[src/rtl/regfile_wb_queue_if.sv]
// regfile_wb_queue_if: writeback request, register-file write and bypass signals of regfile_wb_queue.
// Carries stall_cnt only when WBQ_STALL_CNT_EN is defined.
interface regfile_wb_queue_if #(parameter int AW = 2);
  logic        mem_valid;
  logic [4:0]  mem_reg;
  logic [31:0] mem_data;
  logic        mem_ready;
  logic        alu_valid;
  logic [4:0]  alu_reg;
  logic [31:0] alu_data;
  logic        alu_overflow;
  logic        alu_of_control;
  logic        alu_ready;
  logic        wr_stall;
  logic        regwrite;
  logic [4:0]  wrreg;
  logic [31:0] wrdata;
  logic        overflow_flag;
  logic        of_control;
  logic [4:0]  fwd_reg;
  logic        fwd_hit;
  logic [31:0] fwd_data;
  logic [AW:0] count;
`ifdef WBQ_STALL_CNT_EN
  logic [15:0] stall_cnt;
  modport slave (
    input  mem_valid, mem_reg, mem_data, alu_valid, alu_reg, alu_data, alu_overflow, alu_of_control,
    input  wr_stall, fwd_reg,
    output mem_ready, alu_ready, regwrite, wrreg, wrdata, overflow_flag, of_control, fwd_hit, fwd_data,
    output count, stall_cnt
  );
  modport master (
    output mem_valid, mem_reg, mem_data, alu_valid, alu_reg, alu_data, alu_overflow, alu_of_control,
    output wr_stall, fwd_reg,
    input  mem_ready, alu_ready, regwrite, wrreg, wrdata, overflow_flag, of_control, fwd_hit, fwd_data,
    input  count, stall_cnt
  );
`else
  modport slave (
    input  mem_valid, mem_reg, mem_data, alu_valid, alu_reg, alu_data, alu_overflow, alu_of_control,
    input  wr_stall, fwd_reg,
    output mem_ready, alu_ready, regwrite, wrreg, wrdata, overflow_flag, of_control, fwd_hit, fwd_data,
    output count
  );
  modport master (
    output mem_valid, mem_reg, mem_data, alu_valid, alu_reg, alu_data, alu_overflow, alu_of_control,
    output wr_stall, fwd_reg,
    input  mem_ready, alu_ready, regwrite, wrreg, wrdata, overflow_flag, of_control, fwd_hit, fwd_data,
    input  count
  );
`endif
endinterface

[src/rtl/regfile_wb_queue.sv]
// regfile_wb_queue: in-order writeback queue feeding the register file write port, with bypass lookup.
// Optional WBQ_STALL_CNT_EN adds a saturating counter of stalled non-empty cycles.
module regfile_wb_queue #(
  parameter int DEPTH = 4,
  parameter int AW    = 2
) (
  input logic clk,
  input logic rst,
  regfile_wb_queue_if.slave bus
);
  typedef struct packed {
    logic [4:0]  rd;
    logic [31:0] data;
    logic        ov;
    logic        ofc;
  } entry_t;
  entry_t      q_q [DEPTH];
  entry_t      head;
  entry_t      e;
  logic [AW-1:0] rp_q, wp_q;
  logic [AW:0]   count_q, count_d;
  logic          mem_push, alu_push, pop;
  logic          regwrite_q, ovf_q, ofc_q;
  logic [4:0]    wrreg_q;
  logic [31:0]   wrdata_q;
  logic          fwd_hit_d;
  logic [31:0]   fwd_data_d;
  assign bus.mem_ready = count_q < (AW+1)'(DEPTH);
  assign bus.alu_ready = count_q + (AW+1)'(bus.mem_valid) < (AW+1)'(DEPTH);
  // reg 0 writes are dropped unless they carry an overflow check that must reach the register file
  assign mem_push = bus.mem_valid && bus.mem_ready && bus.mem_reg != 5'd0;
  assign alu_push = bus.alu_valid && bus.alu_ready && (bus.alu_reg != 5'd0 || bus.alu_of_control);
  assign pop      = count_q != '0 && !bus.wr_stall;
  assign head     = q_q[rp_q];
  assign count_d  = count_q + (AW+1)'(mem_push) + (AW+1)'(alu_push) - (AW+1)'(pop);
  always_ff @(posedge clk) begin
    if (mem_push) q_q[wp_q] <= {bus.mem_reg, bus.mem_data, 1'b0, 1'b0};
    if (alu_push) q_q[wp_q + AW'(mem_push)] <= {bus.alu_reg, bus.alu_data, bus.alu_overflow, bus.alu_of_control};
  end
  always_ff @(posedge clk or posedge rst) begin
    if (rst) begin
      rp_q    <= '0;
      wp_q    <= '0;
      count_q <= '0;
    end else begin
      wp_q    <= wp_q + AW'(mem_push) + AW'(alu_push);
      rp_q    <= rp_q + AW'(pop);
      count_q <= count_d;
    end
  end
  always_ff @(posedge clk or posedge rst) begin
    if (rst) begin
      regwrite_q <= 1'b0;
      ovf_q      <= 1'b0;
      ofc_q      <= 1'b0;
      wrreg_q    <= '0;
      wrdata_q   <= '0;
    end else if (pop) begin
      regwrite_q <= !(head.ov && head.ofc);
      ovf_q      <= head.ov;
      ofc_q      <= head.ofc;
      wrreg_q    <= head.rd;
      wrdata_q   <= head.data;
    end else begin
      regwrite_q <= 1'b0;
      ovf_q      <= 1'b0;
      ofc_q      <= 1'b0;
    end
  end
  // walk oldest to youngest so the last match left standing is the youngest
  always_comb begin
    fwd_hit_d  = 1'b0;
    fwd_data_d = '0;
    e          = '0;
    for (int i = 0; i < DEPTH; i++) begin
      e = q_q[rp_q + AW'(i)];
      if ((AW+1)'(i) < count_q && bus.fwd_reg != 5'd0 && e.rd == bus.fwd_reg && !(e.ov && e.ofc)) begin
        fwd_hit_d  = 1'b1;
        fwd_data_d = e.data;
      end
    end
  end
  assign bus.fwd_hit       = fwd_hit_d;
  assign bus.fwd_data      = fwd_data_d;
  assign bus.regwrite      = regwrite_q;
  assign bus.overflow_flag = ovf_q;
  assign bus.of_control    = ofc_q;
  assign bus.wrreg         = wrreg_q;
  assign bus.wrdata        = wrdata_q;
  assign bus.count         = count_q;
`ifdef WBQ_STALL_CNT_EN
  logic [15:0] stall_cnt_q;
  always_ff @(posedge clk or posedge rst) begin
    if (rst) stall_cnt_q <= '0;
    else if (count_q != '0 && bus.wr_stall && stall_cnt_q != 16'hFFFF) stall_cnt_q <= stall_cnt_q + 16'd1;
  end
  assign bus.stall_cnt = stall_cnt_q;
`endif
endmodule
[src/flat_wrapper.sv]
// flat-port wrapper written by rule: the top's interface ports become plain ports
module regfile_wb_queue_flat 
#(
  parameter int DEPTH = 4,
  parameter int AW    = 2
)
  (clk, rst, bus_mem_valid, bus_mem_reg, bus_mem_data, bus_alu_valid, bus_alu_reg, bus_alu_data, bus_alu_overflow, bus_alu_of_control, bus_wr_stall, bus_fwd_reg, bus_mem_ready, bus_alu_ready, bus_regwrite, bus_wrreg, bus_wrdata, bus_overflow_flag, bus_of_control, bus_fwd_hit, bus_fwd_data, bus_count);
  regfile_wb_queue_if #(.AW(AW)) bus_i ();
  input logic clk;
  input logic rst;
  input wire logic [$bits(bus_i.mem_valid)-1:0] bus_mem_valid;
  input wire logic [$bits(bus_i.mem_reg)-1:0] bus_mem_reg;
  input wire logic [$bits(bus_i.mem_data)-1:0] bus_mem_data;
  input wire logic [$bits(bus_i.alu_valid)-1:0] bus_alu_valid;
  input wire logic [$bits(bus_i.alu_reg)-1:0] bus_alu_reg;
  input wire logic [$bits(bus_i.alu_data)-1:0] bus_alu_data;
  input wire logic [$bits(bus_i.alu_overflow)-1:0] bus_alu_overflow;
  input wire logic [$bits(bus_i.alu_of_control)-1:0] bus_alu_of_control;
  input wire logic [$bits(bus_i.wr_stall)-1:0] bus_wr_stall;
  input wire logic [$bits(bus_i.fwd_reg)-1:0] bus_fwd_reg;
  output wire logic [$bits(bus_i.mem_ready)-1:0] bus_mem_ready;
  output wire logic [$bits(bus_i.alu_ready)-1:0] bus_alu_ready;
  output wire logic [$bits(bus_i.regwrite)-1:0] bus_regwrite;
  output wire logic [$bits(bus_i.wrreg)-1:0] bus_wrreg;
  output wire logic [$bits(bus_i.wrdata)-1:0] bus_wrdata;
  output wire logic [$bits(bus_i.overflow_flag)-1:0] bus_overflow_flag;
  output wire logic [$bits(bus_i.of_control)-1:0] bus_of_control;
  output wire logic [$bits(bus_i.fwd_hit)-1:0] bus_fwd_hit;
  output wire logic [$bits(bus_i.fwd_data)-1:0] bus_fwd_data;
  output wire logic [$bits(bus_i.count)-1:0] bus_count;
  assign bus_i.mem_valid = bus_mem_valid;
  assign bus_i.mem_reg = bus_mem_reg;
  assign bus_i.mem_data = bus_mem_data;
  assign bus_i.alu_valid = bus_alu_valid;
  assign bus_i.alu_reg = bus_alu_reg;
  assign bus_i.alu_data = bus_alu_data;
  assign bus_i.alu_overflow = bus_alu_overflow;
  assign bus_i.alu_of_control = bus_alu_of_control;
  assign bus_i.wr_stall = bus_wr_stall;
  assign bus_i.fwd_reg = bus_fwd_reg;
  assign bus_mem_ready = bus_i.mem_ready;
  assign bus_alu_ready = bus_i.alu_ready;
  assign bus_regwrite = bus_i.regwrite;
  assign bus_wrreg = bus_i.wrreg;
  assign bus_wrdata = bus_i.wrdata;
  assign bus_overflow_flag = bus_i.overflow_flag;
  assign bus_of_control = bus_i.of_control;
  assign bus_fwd_hit = bus_i.fwd_hit;
  assign bus_fwd_data = bus_i.fwd_data;
  assign bus_count = bus_i.count;
  regfile_wb_queue #(.DEPTH(DEPTH), .AW(AW)) u_core (.clk(clk), .rst(rst), .bus(bus_i));
endmodule
[config.mk]
export PLATFORM = asap7
export DESIGN_NAME = regfile_wb_queue_flat
export DESIGN_NICKNAME = d
export VERILOG_FILES = /design/src/rtl/regfile_wb_queue_if.sv /design/src/rtl/regfile_wb_queue.sv /design/src/flat_wrapper.sv
export SDC_FILE = /design/constraint.sdc
export NUM_CORES = 1
export LEC_CHECK = 0
export ABC_CLOCK_PERIOD_IN_PS = 1530
export BUFFER_PORTS_ARGS = -buffer_cell BUFx2_ASAP7_75t_R
export CORE_ASPECT_RATIO = 0.6
export CORE_MARGIN = 1.5
export CORE_UTILIZATION = 52
export CORNER = WC
export DETAILED_ROUTE_END_ITERATION = 10
export GPL_TIMING_DRIVEN = 0
export PLACE_DENSITY = 0.72
export SYNTH_ARGS = -nofsm -noshare
export SYNTH_HDL_FRONTEND = slang
export SYNTH_SLANG_ARGS = --single-unit
[constraint.sdc]
# times in ps, capacitances in fF
create_clock -name clk -period 1530 [get_ports clk]
set_input_delay 76.5 -clock clk [delete_from_list [all_inputs] [get_ports clk]]
set_output_delay 76.5 -clock clk [all_outputs]
set_load 5 [all_outputs]
; After elaboration in Yosys (flattened, before gate mapping)
; Memory sizes are Yosys's and may differ from the RTL's.
; Cells that the tools add are included.
[classes]
order_cmp = 6
reduce_logical = 31
n_addsub = 10
n_eq_ne = 4
muxes = 15
[op_table]
columns = cell, n
row1 = 32-bit 2-to-1 mux, 4
row2 = 1-bit logical AND, 21
row3 = 5-bit equality test, 4
row4 = 5-bit nonzero test, 3
row5 = 1-bit 2-to-1 mux, 11
row6 = 3-bit by 1-bit adder with 3-bit output, 3
row7 = 2-bit by 1-bit adder with 2-bit output, 3
row8 = 1-bit by 3-bit < comparator with 1-bit output (first input constant), 2
row9 = 2-bit by 3-bit < comparator with 1-bit output (first input constant), 2
row10 = 3-bit < comparator (second input constant), 2
row11 = 1-bit zero test, 5
row12 = 2-bit adder (second input constant), 2
row13 = 3-bit nonzero test, 1
row14 = 3-bit by 1-bit subtractor with 3-bit output, 1
row15 = 2-bit by 1-bit adder with 2-bit output (second input constant), 1
row16 = 1-bit logical OR, 1
[totals]
word_cells = 75
in_bits = 86
mem_bits_rw = 156
out_inout_bits = 78
regBits = 47
n_memories = 1
[memory_table]
columns = memory, depth, word_bits, rd, rd_ports_with_merged_regs, write_ports, line
row1 = u_core.q_q, 4, 39, 4, 0, 2, regfile_wb_queue.sv:17  ; entry_t q_q [DEPTH];

; Depth between registers and ports, before layout
; Gate-level depths: netlist (run 1).
[logic_depth]
depth_word = 8
ltp_mapped = 11

; Worst setup path before layout (run 1)
; OpenSTA, ideal clock, no wires.
[synth_timing]
kind = register to register
start = reg u_core.count_q[2] (netlist: u_core.bus.count[2])
end = mem u_core.q_q[1][10] (netlist bit)
stages_incl_launch_ff = 12
period_less_slack_ps = 674.3
required_time_ps = 1501.7
setup_slack_ps = 855.7
arrival_time_ps = 646.0
n_path_buf = 4
setup_ps = 28.3
path_cell_list = DFFASRHQNx1 > BUFx2 > INVx1 > AO21x1 > AO21x1 > BUFx3 > FAx1 > NAND2x1 > BUFx2 > BUFx2 > NAND2x1 > OA21x2
[synth_rtl]
columns = element, line
row1 = from (decl), regfile_wb_queue.sv:21  ; logic [AW:0] count_q, count_d;
row2 = from (signal assigned), regfile_wb_queue.sv:48  ; count_q <= count_d;
row3 = to (decl), regfile_wb_queue.sv:17

; Final worst setup path (run 1)
[layout_timing]
start = reg u_core.rp_q[1]
end = out bus_fwd_data[25]
[layout_between]
elab_chain_len = 8
elab_cells_between_ends = 28
cone_classes = 3 x add/sub / 4 x eq/ne / 4 x mux / 16 x reduce/logical / 1 x memory
[layout_rtl]
columns = element, line
row1 = from (decl), regfile_wb_queue.sv:20  ; logic [AW-1:0] rp_q, wp_q;
row2 = from (signal assigned), regfile_wb_queue.sv:47  ; rp_q <= rp_q + AW'(pop);
row3 = 2-bit by 1-bit adder with 2-bit output or memory read 4 x 39 bit (tied branches), -
row4 = memory read 4 x 39 bit *, -
row5 = 5-bit equality test (tied with other cells), regfile_wb_queue.sv:77  ; if ((AW+1)'(i) < count_q && bus.fwd_reg != 5'd0 && e.rd == bus.fwd_reg && !(e.ov && e.ofc)) begin
row6 = 1-bit logical AND or 1-bit zero test (tied branches), regfile_wb_queue.sv:77
row7 = 1-bit logical AND or 32-bit 2-to-1 mux (tied branches), regfile_wb_queue.sv:77
row8 = 32-bit 2-to-1 mux (2 in series), regfile_wb_queue.sv:77
row9 = 32-bit 2-to-1 mux *, regfile_wb_queue.sv:77
row10 = to (decl), flat_wrapper.sv:29  ; output wire logic [$bits(bus_i.fwd_data)-1:0] bus_fwd_data;
; Every way passes the cells marked *; elsewhere a longest branch is shown, timed or not.

==> results of run 1 <==
-- cells in the final DEF, fill, tap and decap left out, drive strengths merged, types with 36 or more instances in the layout --
| cell | n |
|---|---|
| NAND2 | 200 |
| OA21 | 154 |
| OA211 | 197 |
| INV | 204 |
| DFFHQN | 156 |
| OR4 | 36 |
| TIEHI | 47 |
| AND2 | 107 |
| BUF | 358 |
| AOI21 | 170 |
| AO22 | 77 |
| AO21 | 164 |
| DFFASRHQN | 47 |
-- synth_stat cells (all sizes together) --
cell / count / area [um^2]
AND2: 107 / 9.36
AO22: 77 / 10.1
XNOR2: 13 / 2.11
MAJ: 1 / 0.131
AO221: 1 / 0.146
AND4: 5 / 0.525
DFFASRHQN: 47 / 17.8
NOR3: 7 / 1.25
OR3: 22 / 1.92
AOI211: 29 / 5.07
AOI21: 170 / 19.8
AND3: 5 / 0.437
OR2: 5 / 0.437
NOR2: 8 / 0.700
OAI21: 17 / 1.98
AO211: 6 / 1.40
OA211: 197 / 23.0
AO21: 164 / 14.3
DFFHQN: 156 / 45.5
OA21: 154 / 15.7
FA: 3 / 0.612
INV: 203 / 8.89
AND5: 1 / 0.117
AOI22: 1 / 0.146
NAND2: 200 / 17.6
BUF: 173 / 14.5
OR5: 3 / 0.350
AOI221: 4 / 0.816
OR4: 36 / 3.67
NAND3: 3 / 0.612
OAI22: 1 / 0.146
TIEHI: 1 / 0.0437
OA31: 32 / 7.00
-- registers in the layout, summed over array words and instances, names as in the netlist --
register and flops:
u_core.q_q 156, u_core.bus.of_control 1, u_core.rp_q 2, u_core.bus.count 3, u_core.wp_q 2, u_core.bus.wrreg 5, u_core.bus.regwrite 1, u_core.bus.overflow_flag 1
u_core.bus.wrdata 32
-- layout make-up --
| type | instances | area, um^2 |
|---|---|---|
| Timing Repair Buffer | 163 | 12.1 |
| Tap cell | 148 | 4.32 |
| Sequential cell | 203 | 63.3 |
| Multi-Input combinational cell | 1272 | 140 |
| Tie cell | 47 | 2.06 |
| Inverter | 203 | 8.92 |
| Clock inverter | 2 | 0.394 |
| Fill cell | 2334 | 178 |
| Buffer | 173 | 14.5 |
| Clock buffer | 22 | 5.22 |
-- worst paths after layout --
check	endpoint
max	bus_fwd_data[25]
min	u_core.q_q[0][0]
max reg2reg	u_core.q_q[1][8]
min reg2reg	u_core.bus.wrreg[2]
max in group asynchronous	u_core.bus.wrdata[17]
min in group asynchronous	u_core.bus.wrreg[1]
-- kinds of logic (layout without fill, tap and decap cells) --
group / after synthesis / after routing / synth area share (%)
DFF: 203 / 203 / 28.0
xor gates and xnor gates: 13 / 13 / 0.934
and+or+nand+nor: 402 / 402 / 16.3
buffers and inverters: 376 / 563 / 10.4
other: 1 / 47 / 0.0193
adders and majority gates: 4 / 4 / 0.329
AOI/OAI and AO/OA: 853 / 853 / 44.1
-- where the power goes --
part	internal (uW)	switching [uW]	total [uW]
Combinational	353	473	828
Clock	55.4	47.0	103
Sequential	239	48.7	288
Total	647	569	1220
-- through the flow --
stage	util, %	power (uW)	worst slack (ps)
finish	58.5	1220	576
global route	58.5	1250	567
CTS	58.5	1200	602
detailed placement	57.1	1100	736
global placement	57.0	1090	733
floorplan	-	946	856
-- metal layers --
layer / track usage [%] / share of wire (%)
M4: 6.69 / 18
M3: 28.1 / 43
M5: 2.75 / 3.4
M2: 36.1 / 35
M7: 0.148 / 0.11
M6: 0.0846 / 0.17
-- critical path, cell delays in order (launching register included) --
cell	delay [ps]
DFFASRHQNx1	134
INVx2	60
BUFx2	75
BUFx2	71
AO21x1	41
OA21x2	33
AND4x1	88
NOR2x1	88
BUFx6f	61
AOI221x1	38
BUFx2	54
-- repair_timing --
action / CTS / global route
endpoints found under the hold margin: 27 / 0
hold buffers: 2 / 0
gates resized for setup: 0 / 0
==> results.toml, run 1 <==
[timing]
hold_viol = 0
finalMaxSlewViolations = 0
worst_pin_slew_ps = 170
setup_violations = 0
max_slew_margin_pct = 46.8
max_freq_ghz = 1.05
holdWs_ps = 5.02
rsz0062_at_grt = "false"
fin_crit_sh_pct = 62.4
skew_ps = 12.2
finalSetupTns_ps = 0
fin_crit_ps = 954

[routing]
wire_per_inst_um = 3.38
remaining_drc_errors = 0
viasPerCell = 9.10
num_vias = 20315
drt_first_pass_iters = 4
ant_nets = 0
drt_iter0_markers = 504
m4_length_mm = 1.38
m3_length_mm = 3.25
wl_mm = 7.54
wl_m2_mm = 2.63

[clock_network]
clk_pin_slew_ps = 24
cts_setup_buffers = 0
cts_tree = "built"
cts_buffer_depth = 3
h-tree-depth = 1
cts_buffers = 14
root_buffer = "BUFx8"
cts.sinks = 203
clk_latency_ps = 122

[floorplanning]
num_rows = 59
fp.coreArea_um2 = 428
die_h_um = 19.2
start_util_pct = 52.8
io_pins = 164
die_area_um2 = 573
die-width_um = 29.9

[synthesis]
ys_types = 45
yosysWarnings = 1
syn_area_per_cell_um2 = 0.122
syn_inst = 1852
synth-seq-cells = 203
yosysSeqAreaShare_pct = 28.0
synth_area_um2 = 226

[power]
powerDensity_nw_per_um2 = 4870
power.leakage_uw = 2.84
ir_drop_uv = 1720

[finish]
nNetsFinal = 2166
area_growth_pct = 10.7
drive_above_1_share_pct = 42.3
fin_cells = 2233
final_area_um2 = 250
num_antenna_cells = 0

[setup_path]
crit_start = "u_core.rp_q[1]"
criticalPathCategory = "flip-flop to output port"
cp_max_fo = 10
worstPathRequired_ps = 1454
reg2regPathDepth = 11
worstPathArrival_ps = 878
r2r_setup_slack_ps = 826
reg2reg_from = "u_core.bus.count[2]"
end_kind = "output port"
startpoint_type = "flip-flop"

[place]
dpl_cell_area_um2 = 245
place_congestion = 0.642
portBuffers = 160
post-dp-hpwl_mm = 5.55
dp_cells = 2207

[status]
status = "finished clean"

[min_path]
hold_class = "primary input to flip-flop"
hold_depth = 2
hp-start = "bus_alu_of_control"

[global_route]
grt_max_degree = 26
grt_overflow_total = 0
grt_pass1_vias = 17425
grt_util_all_layers_pct = 15.1
grt_pass1_wl_mm = 10.6

[flow_run]
maxCapViolCount = 0
Note: power is estimated with default switching activity, not from simulation.
==> run 2, diff against run 1 <==
--- a/config.mk
+++ b/config.mk
@@ -5,7 +5,7 @@
 export SDC_FILE = /design/constraint.sdc
 export NUM_CORES = 1
 export LEC_CHECK = 0
-export ABC_CLOCK_PERIOD_IN_PS = 1530
+export ABC_CLOCK_PERIOD_IN_PS = 827
 export BUFFER_PORTS_ARGS = -buffer_cell BUFx2_ASAP7_75t_R
 export CORE_ASPECT_RATIO = 0.6
 export CORE_MARGIN = 1.5
@@ -13,7 +13,7 @@
 export CORNER = WC
 export DETAILED_ROUTE_END_ITERATION = 10
 export GPL_TIMING_DRIVEN = 0
-export PLACE_DENSITY = 0.72
+export PLACE_DENSITY = 0.75
 export SYNTH_ARGS = -nofsm -noshare
 export SYNTH_HDL_FRONTEND = slang
 export SYNTH_SLANG_ARGS = --single-unit
==> constraint.sdc (replaced) <==
# times in ps, capacitances in fF
create_clock -name clk -period 827 [get_ports clk]
set_input_delay 41.35 -clock clk [delete_from_list [all_inputs] [get_ports clk]]
set_output_delay 41.35 -clock clk [all_outputs]
set_load 5 [all_outputs]
==> run 2 against run 1 <==
  * Hold slack got worse by 4.4 ps
  * Design area increased by 4.1%
  * Total power increased by 88%
  * Combinational power increased by 88%
  * Clock power increased by 91%
  * Count of clock-buffer cells in the layout decreased by 2
  * Critical endpoint is now bus_fwd_data[19]
  * Highest routed layer unchanged
==> results.toml, run 2 (synthesis gave the netlist of run 1 again) <==
[status]
status = "finished clean"

[place]
post-place-ws_ps = 76.4
dpl_cell_area_um2 = 245
place_congestion = 0.645
portBuffers = 160
dp_cells = 2207
post-dp-hpwl_mm = 5.51

[timing]
max_freq_ghz = 1.22
hold_viol = 0
rsz0062_at_grt = "false"
fin_crit_sh_pct = 99.1
skew_ps = 10.2
max_slew_margin_pct = 50.0
fin_crit_ps = 819
fin_ws_ps = 7.83
worst_pin_slew_ps = 160
finalMaxSlewViolations = 0
setup_violations = 0
finalSetupTns_ps = 0

[clock_network]
clk_pin_slew_ps = 23
cts_tree = "built"
root_buffer = "BUFx8"
h-tree-depth = 1
cts_buffer_depth = 3
cts.sinks = 203
cts_buffers = 14
clk_latency_ps = 121

[routing]
ant_nets = 0
drt_iter0_markers = 496
viasPerCell = 8.88
remaining_drc_errors = 0
wl_mm = 7.56
num_vias = 20909
wire_per_inst_um = 3.21
drt_first_pass_iters = 5

[floorplanning]
num_rows = 59
die_h_um = 19.2
fp.coreArea_um2 = 428
io_pins = 164
die_area_um2 = 573
start_util_pct = 52.8
die-width_um = 29.9

[global_route]
grt_pass1_vias = 18051
grt_overflow_total = 0
grt_max_degree = 27
grt_pass1_wl_mm = 10.8
grt_util_all_layers_pct = 15.2

[finish]
area_growth_pct = 15.1
final_area_um2 = 261
num_antenna_cells = 0
nNetsFinal = 2288
largest_register_ffs = 156
fin_cells = 2355
top_register = "u_core.q_q"
layout_commonest_cell = "BUFx2"
drive_above_1_share_pct = 45.6
layout_common_cells = "BUFx2, INVx1, NAND2x1"

[setup_path]
end_kind = "output port"
startpoint_type = "flip-flop"
worstPathRequired_ps = 786
criticalPathCategory = "flip-flop to output port"
worstPathArrival_ps = 778
cp_max_fo = 10
reg2reg_from = "u_core.bus.count[2]"
crit_start = "u_core.rp_q[0]"

[power]
power.leakage_uw = 3.04
powerDensity_nw_per_um2 = 8780
ir_drop_uv = 3420

[min_path]
hold_class = "primary input to asynchronous set/reset pin"

[flow_run]
maxCapViolCount = 0
==> run 2: area by class of cell <==
class	instances	area, um^2
timing repair buffer	285	21.2
inverter	203	8.95
clock buffer	20	5.31
tie	47	2.06
sequential	203	63.3
fill	2266	168
tap	148	4.32
multi-input combinational	1272	140
buffer	173	15.3
clock inverter	4	0.583
==> run 2: metrics by stage <==
| step | util, % | power [uW] | hold slack [ps] |
|---|---|---|---|
| after detailed placement | 57.1 | 2030 | 78.5 |
| after global placement | 57.0 | 2020 | 85.2 |
| after floorplan | - | 1750 | 52.2 |
| final | 60.8 | 2290 | 0.648 |
| after CTS | 60.6 | 2250 | 0.228 |
| after global routing | 60.8 | 2340 | 1.34 |
==> run 2: final timing paths <==
path                                          to  slack [ps]  depth (start not counted)
setup reg to reg                u_core.q_q[1][9]         117                         11
min in group clk                u_core.q_q[1][1]           5                          4
hold reg to reg              u_core.bus.wrreg[2]          85                          1
hold / removal               u_core.bus.wrreg[1]         0.6                          4
max in group asynchronous  u_core.bus.wrdata[17]         706                          5
setup / recovery                bus_fwd_data[19]           8                         11
==> run 2: power by group <==
group | switching [uW] | internal [uW]
registers | 89.0 | 441
clock network | 89.6 | 107
logic | 882 | 676
==> run 2: timing repair <==
action	4_1_cts	5_1_grt
endpoints found under the hold margin	168	0
pin swaps	1	1
setup buffers	2	3
cloned	0	0
endpoints found under the setup margin	33	33
hold buffers	119	0
resized for setup	16	38
==> run 2: metal layers <==
layer / wire, um / vias to the layer above / GRT usage [%]
M4: 1410 / 299 / 6.41
M6: 18 / 7 / 0.106
M2: 2510 / 11085 / 36.0
M7: 9 / - / 0.148
M3: 3320 / 2341 / 28.5
M1: - / 7159 / -
M5: 295 / 18 / 3.49
==> run 2: critical path: stages (launching register included) <==
cell         delay (ps)
DFFASRHQNx1         101
BUFx3                42
BUFx4f               38
BUFx2                52
OA211x2              60
OR3x1                51
AOI221x1             29
AND4x2               81
NOR2x2               51
BUFx6f               51
AOI221x1             37
BUFx2                54
==> run 3, diff against run 2 <==
--- a/config.mk
+++ b/config.mk
@@ -5,6 +5,7 @@
 export SDC_FILE = /design/constraint.sdc
 export NUM_CORES = 1
 export LEC_CHECK = 0
+export ABC_AREA = 1
 export ABC_CLOCK_PERIOD_IN_PS = 827
 export BUFFER_PORTS_ARGS = -buffer_cell BUFx2_ASAP7_75t_R
 export CORE_ASPECT_RATIO = 0.6
==> run 3 against run 2 <==
  * Global-route usage shrank 0.69 points
  * Hold slack gained 0.90 ps
  * Total power grew 8.6%
  * Combinational power grew 12%
  * Maximum frequency grew 0.88%
==> results.toml, run 3 <==
[status]
status = "finished clean"

[timing]
worst_pin_slew_ps = 195
max_freq_ghz = 1.23
finalMaxSlewViolations = 0
fin_crit_sh_pct = 98.2
skew_ps = 9.44
max_slew_margin_pct = 39.2
hold_viol = 0
setup_violations = 0
rsz0062_at_grt = "false"
finalSetupTns_ps = 0
fin_crit_ps = 812

[floorplanning]
num_rows = 60
io_pins = 164
die-width_um = 30.5
die_h_um = 19.5
die_area_um2 = 594
fp.coreArea_um2 = 444
start_util_pct = 53.0

[synthesis]
syn_inst = 1993
ys_types = 35
yosys.area.top_type = "DFFHQNx1"
synth_area_leaders = "DFFHQNx1, OAI21x1, AO21x1"
synth-seq-cells = 203
ys_async_sr_fraction_pct = 23.2
ys_top_cells_by_count = "AO21x1, OAI21x1, NOR2x1"
yosysSeqAreaShare_pct = 26.9
synthFlopType = "DFFHQNx1"
synth_top_area_share_pct = 19.3
syn_area_per_cell_um2 = 0.118
yosysWarnings = 1
synth_most_common_cell = "AO21x1"
synth_area_um2 = 236

[finish]
utilization_pct = 62.1
num_antenna_cells = 0
top_register = "u_core.q_q"
nNetsFinal = 2534
layout_common_cells = "BUFx2, AO21x1, OAI21x1"
largest_register_ffs = 156
drive_above_1_share_pct = 34.8
area_growth_pct = 17.2
layout_commonest_cell = "BUFx2"

[setup_path]
worstPathArrival_ps = 771
worstPathRequired_ps = 786
startpoint_type = "flip-flop"
cp_max_fo = 10
end_kind = "output port"
r2r_setup_slack_ps = 111
criticalPathCategory = "flip-flop to output port"

[routing]
wire_per_inst_um = 2.84
drt_first_pass_iters = 4
ant_nets = 0
num_vias = 21171
drt_iter0_markers = 340
remaining_drc_errors = 0
wl_mm = 7.40
viasPerCell = 8.14

[flow_run]
maxCapViolCount = 0

[place]
place_congestion = 0.646
post-dp-hpwl_mm = 5.55
portBuffers = 155

[power]
powerDensity_nw_per_um2 = 9000
design_power_total_uw = 2480
power.leakage_uw = 3.27
ir_drop_uv = 3550

[clock_network]
h-tree-depth = 1
cts_buffer_depth = 3
cts_tree = "built"
cts_setup_buffers = 0
cts.sinks = 203
clk_pin_slew_ps = 25
root_buffer = "BUFx8"
clk_latency_ps = 117
cts_buffers = 13

[global_route]
grt_util_all_layers_pct = 14.5
grt_pass1_vias = 18844
grt_overflow_total = 0
grt_pass1_wl_mm = 10.8
grt_max_degree = 26

[min_path]
hold_class = "primary input to flip-flop"
## run 3: cell count changes after synthesis, moves of 97 or more
cell	previous run	this run
OAI21x1	17	255
AND2x2	107	204
OA21x2	154	40
NOR2x1	8	207
AO21x1	164	272
OA211x2	197	0
## run 3: critical path, cell delays in order (launching register included)
cell	delay, ps
DFFASRHQNx1	94
BUFx6f	40
XOR2x2	93
BUFx6f	59
OAI21x1	29
AND3x1	36
OAI22x1	25
NOR3x1	33
BUFx3	51
BUFx2	59
AND2x2	44
AOI21x1	25
BUFx2	48
## run 3: cell families (layout without fill, tap and decap cells)
kind of cell	count (synthesis)	after routing	synth area share (%)
adder cells (fa/ha/maj)	3	3	0.260
AO/OA/AOI/OAI	859	859	40.4
buffers and inverters	324	736	8.82
flip-flops	203	203	26.9
XOR/XNOR	17	17	1.16
AND/OR/NAND/NOR	586	586	22.5
other	1	47	0.0186
## run 3: stage by stage
step	setup slack (ps)	std cells	cell area (um^2)	hold WS (ps)
final	14.9	2602	276	1.55
after global routing	1.15	2602	276	0.771
after CTS	20.8	2602	276	0.894
after detailed placement	128	2346	254	79.2
after global placement	133	2345	253	77.8
after floorplan	156	2039	238	49.2
## run 3: final timing paths
kind	start	to	cells after the start
worst max-delay path	u_core.rp_q[0]	bus_fwd_data[19]	12
min in group asynchronous	rst	u_core.bus.of_control	4
max in group asynchronous	rst	u_core.bus.wrdata[11]	5
worst min register to register	u_core.q_q[1][0]	u_core.q_q[1][0]	1
worst min-delay path	bus_alu_data[27]	u_core.q_q[0][29]	4
worst max register to register	u_core.bus.count[1]	u_core.q_q[1][38]	12
## run 3: layout make-up
| cell class | count | area, um^2 |
|---|---|---|
| timing repair buffer | 391 | 28.8 |
| buffer | 167 | 14.0 |
| multi-input combinational | 1465 | 152 |
| inverter | 157 | 6.93 |
| tap | 151 | 4.40 |
| clock buffer | 21 | 4.99 |
| sequential | 203 | 63.3 |
| fill | 2403 | 168 |
| tie | 47 | 2.06 |
## run 3: power by group
part	leakage (uW)	switching [uW]	internal [uW]
combinational	2.58	1010	731
clock	0.104	83.9	96.7
sequential	0.583	109	449
## run 3: repair_timing
item                       CTS  global route
resized for setup            0             4
hold buffers               235             0
hold endpoints to repair   179             0
setup endpoints to repair    0            30
## run 3: per-layer routing
layer / up-vias / wire [um] / global-route usage [%]
M1: 7517 / - / -
M2: 11416 / 2590 / 35.5
M3: 2000 / 3320 / 27.6
M4: 234 / 1210 / 4.97
M5: 4 / 274 / 3.07
M6: 0 / 1 / 0
M7: - / 0 / 0
